[src/rtl/parity_frame.sv]
// parity_frame: accumulates FRAME_LEN words of W bits and produces one
// parity bit per frame. It can also check that bit against a received parity bit.
//
// Handshake: a word transfers on a rising edge where in_valid=1 and
// in_ready=1. A result transfers on a rising edge where out_valid=1 and
// out_ready=1. Neither valid waits on its ready. abort discards whatever
// is in flight, and no transfer completes in an abort cycle.
//
// Optional feature: define PARITY_FRAME_ERRCNT_EN to add the 8-bit
// saturating err_cnt output.
module parity_frame #(
   parameter int W         = 4,
   parameter int FRAME_LEN = 4,
   parameter int ODD       = 0
) (
   input  logic          clk,
   input  logic          rst_n,
   input  logic          mode,
   input  logic          abort,
   input  logic          in_valid,
   output logic          in_ready,
   input  logic [W-1:0]  in_data,
   input  logic          in_par,
   output logic          out_valid,
   input  logic          out_ready,
   output logic          out_par,
   output logic          out_err,
   output logic          dbg_state
`ifdef PARITY_FRAME_ERRCNT_EN
   ,
   output logic [7:0]    err_cnt
`endif
);

   localparam int       CW      = $clog2(FRAME_LEN);
   localparam logic [CW-1:0] LAST = CW'(FRAME_LEN - 1);
   localparam logic     ODD_BIT = (ODD != 0);

   localparam logic [0:0] ST_ACC  = 1'b0;
   localparam logic [0:0] ST_HOLD = 1'b1;

   logic [0:0]    state_q, state_d;
   logic [W-1:0]  acc_q, acc_d;
   logic [CW-1:0] cnt_q, cnt_d;
   logic          mode_q, mode_d;
   logic          par_q, par_d;
   logic          err_q, err_d;

   logic          accept;
   logic          last_word;
   logic          par_new;
   logic          err_new;

   // A word offered together with abort is dropped.
   assign accept    = (state_q == ST_ACC) && in_valid && !abort;
   assign last_word = (cnt_q == LAST);
   assign par_new   = (^(acc_q ^ in_data)) ^ ODD_BIT;
   assign err_new   = mode_q & (par_new != in_par);

   // Next-state logic. abort takes priority over everything, including out_ready.
   always_comb begin
      state_d = state_q;
      acc_d   = acc_q;
      cnt_d   = cnt_q;
      mode_d  = mode_q;
      par_d   = par_q;
      err_d   = err_q;
      if (abort) begin
         state_d = ST_ACC;
         acc_d   = '0;
         cnt_d   = '0;
      end else begin
         case (state_q)
            ST_ACC: begin
               if (accept) begin
                  if (last_word) begin
                     par_d   = par_new;
                     err_d   = err_new;
                     acc_d   = '0;
                     cnt_d   = '0;
                     state_d = ST_HOLD;
                  end else begin
                     acc_d = acc_q ^ in_data;
                     cnt_d = cnt_q + CW'(1);
                     // The frame's mode is taken from its first word only.
                     if (cnt_q == '0) begin
                        mode_d = mode;
                     end
                  end
               end
            end
            ST_HOLD: begin
               if (out_ready) begin
                  state_d = ST_ACC;
               end
            end
            default: begin
               state_d = ST_ACC;
            end
         endcase
      end
   end

   // State registers with synchronous active-low reset.
   always_ff @(posedge clk) begin
      if (!rst_n) begin
         state_q <= ST_ACC;
         acc_q   <= '0;
         cnt_q   <= '0;
         mode_q  <= 1'b0;
         par_q   <= 1'b0;
         err_q   <= 1'b0;
      end else begin
         state_q <= state_d;
         acc_q   <= acc_d;
         cnt_q   <= cnt_d;
         mode_q  <= mode_d;
         par_q   <= par_d;
         err_q   <= err_d;
      end
   end

   // Handshake outputs come only from the state. The exit cycle of HOLD
   // therefore never accepts a word, which gives the one-cycle bubble.
   assign in_ready  = (state_q == ST_ACC);
   assign out_valid = (state_q == ST_HOLD);
   assign out_par   = par_q;
   assign out_err   = err_q;
   assign dbg_state = state_q[0];

`ifdef PARITY_FRAME_ERRCNT_EN
   logic [7:0] errcnt_q;
   logic       err_entry;

   assign err_entry = accept && last_word && err_new;

   // Count frames that enter HOLD with an error, saturating at 255.
   always_ff @(posedge clk) begin
      if (!rst_n) begin
         errcnt_q <= 8'd0;
      end else if (err_entry && (errcnt_q != 8'hFF)) begin
         errcnt_q <= errcnt_q + 8'd1;
      end
   end

   assign err_cnt = errcnt_q;
`endif

endmodule
[config.mk]
export PLATFORM = ihp-sg13g2
export DESIGN_NAME = parity_frame
export DESIGN_NICKNAME = d
export VERILOG_FILES = /design/src/rtl/parity_frame.sv
export SDC_FILE = /design/constraint.sdc
export NUM_CORES = 1
export LEC_CHECK = 0
export BUFFER_PORTS_ARGS = -buffer_cell sg13g2_buf_2
export CORE_AREA = 18 18 81 84
export CTS_BUF_LIST = sg13g2_buf_8
export DETAILED_ROUTE_END_ITERATION = 6
export DIE_AREA = 0 0 99 102
export GPL_ROUTABILITY_DRIVEN = 0
export PLACE_DENSITY = 0.48
export SYNTH_ARGS = -nofsm -noshare
export SYNTH_HDL_FRONTEND = slang
export SYNTH_SLANG_ARGS = --single-unit
[constraint.sdc]
create_clock -name clk -period 1 [get_ports clk]
set_clock_uncertainty 0.1 [all_clocks]
set_input_delay 0 -clock clk [delete_from_list [all_inputs] [get_ports clk]]
set_output_delay 0 -clock clk [all_outputs]
set_load 0.05 [all_outputs]
* Word level (Yosys, flattened, before mapping) *
Cells that the tools add are included.

word-level totals
  register bits after elaboration = 10
  output and inout port bits = 5
  bits of input ports = 11
  word-level logic and storage cells = 30

operators by class
  reductions and logical operators = 9
  add/subtract/negate cells = 1
  eq/ne operators = 2
  multiplexer cells = 6
  bitwise gates (word level) = 6

operators with widths
  kind                 number
  $reduce_and 5->1     1
  $mux 4               1
  $not 1->1            4
  $reduce_and 4->1     1
  $reduce_xor 4->1     1
  $xor 4x4->4          1
  $mux 1               3
  $add 2x1->2 const B  1
  $eq 2x2->1 const B   1
  $logic_and 1x1->1    2
  $logic_not 2->1      1
  $mux 2               1
  $pmux 1 s2           1
  $reduce_and 2->1     1
  $reduce_or 2->1      1
  $and 1x1->1          1
  $logic_not 1->1      1
  $ne 1x1->1           1

* Longest topological paths before layout *
Gate-level depths: netlist of run 1.

  depth in word-level cells = 5
  depth in mapped cells = 6
  mapped depth without buffers = 5

* Worst setup path before layout of run 1 *
No wires, ideal clock.

  path kind = register to register
  start = reg state_q (netlist: dbg_state)
  end = reg par_q (netlist: out_par)
  slack = -0.056 ns
  library setup time = 0.117 ns
  stages on the path, launching flop included = 6
  arrival time = 0.840 ns
  data required time = 0.783 ns
  period minus slack after synthesis = 1.056 ns
  cell sequence = dfrbpq_1 -> nor2b_2 -> nor2b_1 -> and2_1 -> mux2_1 -> and2_1

on the way
  longest elaborated chain between the ends = 4

RTL lines
  what                                 line  text
  start, declared                      42    logic [0:0] state_q, state_d;
  start signal, assigned               114   state_q <= state_d;
  $not 1->1 *                          -
  $logic_and 1x1->1 (2 in series)      55    assign accept = (state_q == ST_ACC) && in_valid && !abort;
  $reduce_and 4->1 (no source line) *  -
  end signal, assigned                 118   par_q <= par_d;
  end, declared                        46    logic par_q, par_d;

Every way passes the cells marked *; elsewhere a longest branch is shown, timed or not.
A chain may end at the register's enable or synchronous reset.

* Final worst setup path of run 1 *
  start = reg acc_q[2]
  end = reg par_q (netlist: out_par)

on the way
  longest elaborated chain between the ends = 2

RTL lines
  what                    line  text
  start, declared         43    logic [W-1:0] acc_q, acc_d;
  start signal, assigned  108   acc_q <= '0;
  start signal, assigned  115   acc_q <= acc_d;
  $xor 4x4->4             57    assign par_new = (^(acc_q ^ in_data)) ^ ODD_BIT;
  $reduce_xor 4->1        57

Every way passes these cells.

==> flow_summary.ini, run 1 <==
[finish]
areaGrowthSynthToFinish_pct = 34.9
drive_gt1_share_pct = 27.3
fin_util_pct = 34.8
diodes = 0
fillers = 275
layout.nets = 111

[power]
switchingPower_uw = 145
p_leak_uw = 0.168
power_frac_comb_pct = 9.1
p_per_area_nw_per_um2 = 695
ir_drop_uv = 5210
intPower_uw = 826
p_sw_share_pct = 15.0
pwr-share-seq_pct = 57.3
clock_power_share_pct = 33.7

[floorplan]
rows = 17
initial_core_util_pct = 25.8
coreArea_um2 = 4010
die_w_um = 99
die_y_um = 102
io_pins = 16
taps = 0
die_area_um2 = 10100

[sta]
period_share_pct = 94.7
hold_violations = 0
rsz0062_at_grt = no
relSlewSlack_pct = 92.2
fin_setup_tns_ps = 0
slew_viol_final = 0
max_slew.worst_pin.slew_ps = 196
hold_ws_ps = 38.0
clock.fmax_mhz = 1060
min_period_ps = 947
finalSetupViolCount = 0
drv_fanout = 0

[drt]
dr.first_iter.drc_count = 11
dr_wl_metal3_um = 652
highest_layer = Metal3
drt-metal2-wl_um = 990
wl_per_cell_um = 16.6
drt-vias-per-instance = 4.49
num_vias = 445
wl_metal4_um = 0
drcViolationCount = 0
postRouteWirelength_um = 1640
antenna_left = 0
first_pass_iters = 4

[setup_path]
crit_path_start_kind = flip-flop
ff2ff_setup_slack_ps = 50
r2r_cells = 5
worst-setup-path-type = flip-flop to flip-flop
path_max_fanout = 3
crit_required_ps = 910
cp.arrival_ps = 860
worstSetupEndpointType = flip-flop

[worst_hold_path]
hp-class = input port to flip-flop
holdPathStages = 3

[logic_synthesis]
synth_common_cells = 10 x dfrbpq_1, 8 x xnor2_1, 6 x nor2_1
avgSynthCellArea_um2 = 15.9
ys_ff_latch = 10
synthCells = 65
ys_types = 19
seq_area_frac_synth_pct = 47.3
synth_ff_type = dfrbpq_1
synth_top_area_share_pct = 47.3
synth_area_leaders = dfrbpq_1 47%, xnor2_1 11%, nor3_1 4.4%, o21ai_1 4.4%, nor2_1 4.2%
yosys_warnings = 1
synth_top_area_cell = dfrbpq_1
syn_area_um2 = 1040
post-synth-top-count-cell = dfrbpq_1

[clock_network]
root_buffer = buf_8
clock_sinks = 10
htree_levels = 1
clk_latency_ps = 120
cts_max_path_buffers = 2
cts-buffers-inserted = 3
tritoncts = built
clkTransAtPathRegs_ps = 30

[job]
maxCapViolCount = 0

[placed_design]
dpl.hpwl_um = 1380
io_buffers = 15

[grt]
grt_pass1_vias = 479
grt-ovfl-total = 0
grt_max_degree = 9
track_usage_pct = 2.44
antenna_found_initial = 0
grt_pass1_wl_um = 2690

[run_status]
status = finished clean
-- state kept, by name, indices dropped and copies added (netlist names) --
name and count:
acc_q 4, cnt_q 2, dbg_state 1, mode_q 1, out_err 1, out_par 1
-- cells in the final DEF, fill, tap and decap left out, drive strengths merged --
master,instances
buf,24
tiehi,10
dfrbpq,10
xnor2,8
inv,6
nor2,6
nor3,5
o21ai,5
and2,4
a22oi,4
nand2b,3
dlygate4sd3,3
nor2b,2
nand2,2
xor2,2
mux2,2
nand3,2
a21oi,1
-- stage by stage --
| step | cell area, um^2 | setup slack [ps] | cells | total power, uW |
|---|---|---|---|---|
| after floorplan | 1100 | 14.9 | 74 | 613 |
| after detailed placement | 1250 | 13.9 | 91 | 639 |
| after global routing | 1400 | 2.03 | 99 | 1010 |
| after CTS | 1380 | 3.87 | 98 | 982 |
| final | 1400 | 53.3 | 99 | 971 |
| after global placement | 1250 | 13.7 | 91 | 640 |
-- area by class of cell --
class / count / area [um^2] / share of cell area (%)
clock buffers: 3 / 70.8 / 5.06
clock inverters: 1 / 5.44 / 0.390
inverters: 5 / 27.2 / 1.95
multi-input cells: 46 / 490 / 35.1
flip-flops and latches: 10 / 499 / 35.7
tie cells: 10 / 72.6 / 5.19
repair buffers: 24 / 232 / 16.6
-- power by group through the flow --
stage                     registers (uW)  logic [uW]  clock network, uW
final                                556        88.0                327
after global routing                 556        97.9                356
after detailed placement             559        79.7                  0
after CTS                            555        87.1                340
after floorplan                      558        54.4                  0
after global placement               559        80.2                  0
-- worst paths after layout --
check / from / end
worst max register to register: acc_q[2] / out_par
worst min register to register: out_err / out_err
worst max-delay path: acc_q[2] / out_par
worst min-delay path: mode / mode_q
-- worst max-delay path, stage by stage, from the launching register on --
cell	delay (ps)
dfrbpq_2	190
xor2_1	110
xnor2_1	110
xnor2_1	120
mux2_1	120
and2_1	80
-- timing repair --
item                                    4_1_cts  5_1_grt
hold endpoints to repair                      4        0
resized for setup                             0        5
hold buffers                                  3        0
endpoints found under the setup margin        0        6
setup buffers                                 0        1
-- routing by layer --
layer / global-route usage, % / up-vias
Metal4: 0 / 0
Metal5: 0 / -
Metal2: 6.16 / 167
Metal3: 3.83 / 0
Metal1: - / 278
-- kinds of logic after synthesis --
logic type / synth area share, %
mux: 3.50
other cells: 0.701
simple gates: 20.0
flops: 47.3
compound gates: 9.44
xor+xnor: 14.0
buf+inv: 5.08
Power figures use the tool's default switching activity.
==> inputs of run 2 (changes only) <==
--- a/config.mk
+++ b/config.mk
@@ -5,6 +5,7 @@
 export SDC_FILE = /design/constraint.sdc
 export NUM_CORES = 1
 export LEC_CHECK = 0
+export ABC_AREA = 1
 export BUFFER_PORTS_ARGS = -buffer_cell sg13g2_buf_2
 export CORE_AREA = 18 18 81 84
 export CTS_BUF_LIST = sg13g2_buf_8
@@ -12,6 +13,7 @@
 export DIE_AREA = 0 0 99 102
 export GPL_ROUTABILITY_DRIVEN = 0
 export PLACE_DENSITY = 0.48
+export RECOVER_POWER = 50
 export SYNTH_ARGS = -nofsm -noshare
 export SYNTH_HDL_FRONTEND = slang
 export SYNTH_SLANG_ARGS = --single-unit
==> run 2 against run 1 <==
Critical endpoint is now out_err. Highest routed layer is now Metal4. Sequential share of layout area decreased by 0.85 points. Hold slack improved by 2.9 ps. Cell area increased by 2.1%. Sequential power about the same. Combinational power increased by 18%. Global-route usage increased by 0.62 points. Synthesized cell count decreased by 1.5%. Die area unchanged. Via count increased by 9.4%. Utilization increased by 0.72 points.
==> flow_summary.ini, run 2 <==
[setup_path]
r2r-end = out_err
r2r_cells = 7
worst-setup-path-type = flip-flop to flip-flop
rr_startpoint = acc_q[1]
cp.arrival_ps = 890
crit_required_ps = 900
crit_path_start_kind = flip-flop
path_max_fanout = 3
worstSetupEndpointType = flip-flop
ff2ff_setup_slack_ps = 9

[floorplan]
coreArea_um2 = 4010
die_area_um2 = 10100
die_y_um = 102
rows = 17
die_w_um = 99
initial_core_util_pct = 25.2
io_pins = 16
taps = 0

[finish]
finalNonFillerCells = 105
final_area_um2 = 1430
largest_reg_flops = 4
layout_common_cells = 14 x buf_1, 12 x buf_2, 10 x tiehi, 7 x xnor2_1
drive_gt1_share_pct = 25.7
reg.largest.list = acc_q x4, cnt_q x2
areaGrowthSynthToFinish_pct = 40.9
final_common_cell = buf_1
layout.nets = 117
diodes = 0
largest-register = acc_q

[grt]
top_usage_layer = Metal2
globalRoutemetal2Util_pct = 8.32
grt_pass1_wl_um = 3170
grt-ovfl-total = 0
track_usage_pct = 3.06
antenna_found_initial = 0
grt_max_degree = 8
metal4_usage_pct = 0
grt_use_metal3_pct = 4.31
grt_pass1_vias = 513

[run_status]
status = finished clean

[placed_design]
post_dp_cell_area_um2 = 1230
io_buffers = 15
dpl.hpwl_um = 1490
post-place-ws_ps = 0.680
dpl.cell_count = 90

[drt]
first_pass_iters = 3
antenna_left = 0
postRouteWirelength_um = 1920
drt-vias-per-instance = 4.64
wl_per_cell_um = 18.3
dr.first_iter.drc_count = 17
drcViolationCount = 0
num_vias = 487

[logic_synthesis]
seq_area_frac_synth_pct = 48.4
synth_top_area_share_pct = 48.4
avgSynthCellArea_um2 = 15.8
ys_types = 19
syn_area_um2 = 1010
synth_area_leaders = dfrbpq_1 48%, xnor2_1 10%, nand2_1 5.7%, a21oi_1 5.4%, nor2_1 4.3%
synth_top_area_cell = dfrbpq_1
yosys_warnings = 1
synth_comb_area_leader = simple AND/OR/NAND/NOR gates
synth_ff_type = dfrbpq_1
yosys.area_share.xor_xnor_pct = 14.3
synth_compound_area_share_pct = 12.4
muxShareOfSynthArea_pct = 0
ys_ff_latch = 10
synth_common_cells = 10 x dfrbpq_1, 8 x nand2_1, 7 x xnor2_1
synthSimpleGateAreaFrac_pct = 19.4
synthCells = 64
post-synth-top-count-cell = dfrbpq_1

[sta]
hold_violations = 0
relSlewSlack_pct = 91.1
finalSetupViolCount = 0
max_slew.worst_pin.slew_ps = 224
clock.fmax_mhz = 1010
period_share_pct = 99.1
hold_ws_ps = 40.9
drv_fanout = 0
slew_viol_final = 0
setup_slack_ps = 9.32
min_period_ps = 991
rsz0062_at_grt = yes

[clock_network]
clk_latency_ps = 120
htree_levels = 1
clkTransAtPathRegs_ps = 30
tritoncts = built
root_buffer = buf_8
cts_max_path_buffers = 2
clock_sinks = 10
cts-buffers-inserted = 3

[worst_hold_path]
hp-class = input port to flip-flop
holdPathEnd = out_err
worstHoldStart = in_par
holdPathStages = 4

[power]
power_uw = 992
p_per_area_nw_per_um2 = 695
ir_drop_uv = 3700
p_leak_uw = 0.165

[job]
maxCapViolCount = 0
## run 2: cell types whose count changed in the layout (fill, tap and decap cells not counted), moves of 2 or more
cell,previous run,this run
and2_1,4,0
nand2_1,2,6
buf_1,4,14
nand2b_1,3,0
a21oi_1,1,6
mux2_1,2,0
nand2_2,0,3
o21ai_1,5,3
buf_2,17,12
nor3_1,5,1
## run 2: kinds of logic after synthesis
group | Yosys count
AOI/OAI and AO/OA | 13
xor gates and xnor gates | 10
buffers and inverters | 7
DFF | 10
other | 1
and+or+nand+nor | 23
## run 2: per-stage QoR
step | setup TNS, ps | util [%]
5_1_grt | -123 | 35.6
2_1_floorplan | -56.1 | -
4_1_cts | 0 | 33.8
3_3_place_gp | 0 | 30.7
6_report | 0 | 35.6
3_5_place_dp | 0 | 30.7
## run 2: repair_timing
action,CTS,global route
endpoints found under the hold margin,4,0
pin swaps,3,14
hold buffers,3,0
gates resized for setup,0,6
setup endpoints to repair,1,8
setup buffers,0,8
## run 2: worst max-delay path by stage
stage	start	to	slack, ps	depth (start not counted)
2_1_floorplan	dbg_state	mode_q	-30	7
3_3_place_gp	acc_q[1]	out_err	20	7
3_5_place_dp	acc_q[1]	out_err	0.7	7
4_1_cts	acc_q[0]	out_err	3	7
5_1_grt	acc_q[1]	out_err	-100	6
6_report	acc_q[1]	out_err	9	7
## run 2: per-layer routing
| layer | routed length, um | share of wire, % |
|---|---|---|
| Metal2 | 1160 | 60 |
| Metal3 | 756 | 39 |
| Metal4 | 6 | 0.31 |
| Metal5 | 0 | 0 |
## run 2: cell type report
cell class	instances	area, um^2
Tie cell	10	72.6
Multi-Input combinational cell	46	474
Timing Repair Buffer	30	274
Clock inverter	1	5.44
Clock buffer	3	70.8
Sequential cell	10	497
Inverter	5	32.7
Fill cell	285	2580
## run 2: where the power goes
| group | total (uW) | internal [uW] | switching, uW |
|---|---|---|---|
| sequential | 558 | 554 | 3.73 |
| clock | 330 | 224 | 106 |
| combinational | 104 | 51.0 | 53.0 |
## run 2: critical path, cell delays in order, from the launching register on
cell      delay (ps)
dfrbpq_2         180
xnor2_1          140
xnor2_1          140
nand2_2           60
nand2_2           60
nand2b_2          30
nand3_1           70
a21oi_1           70
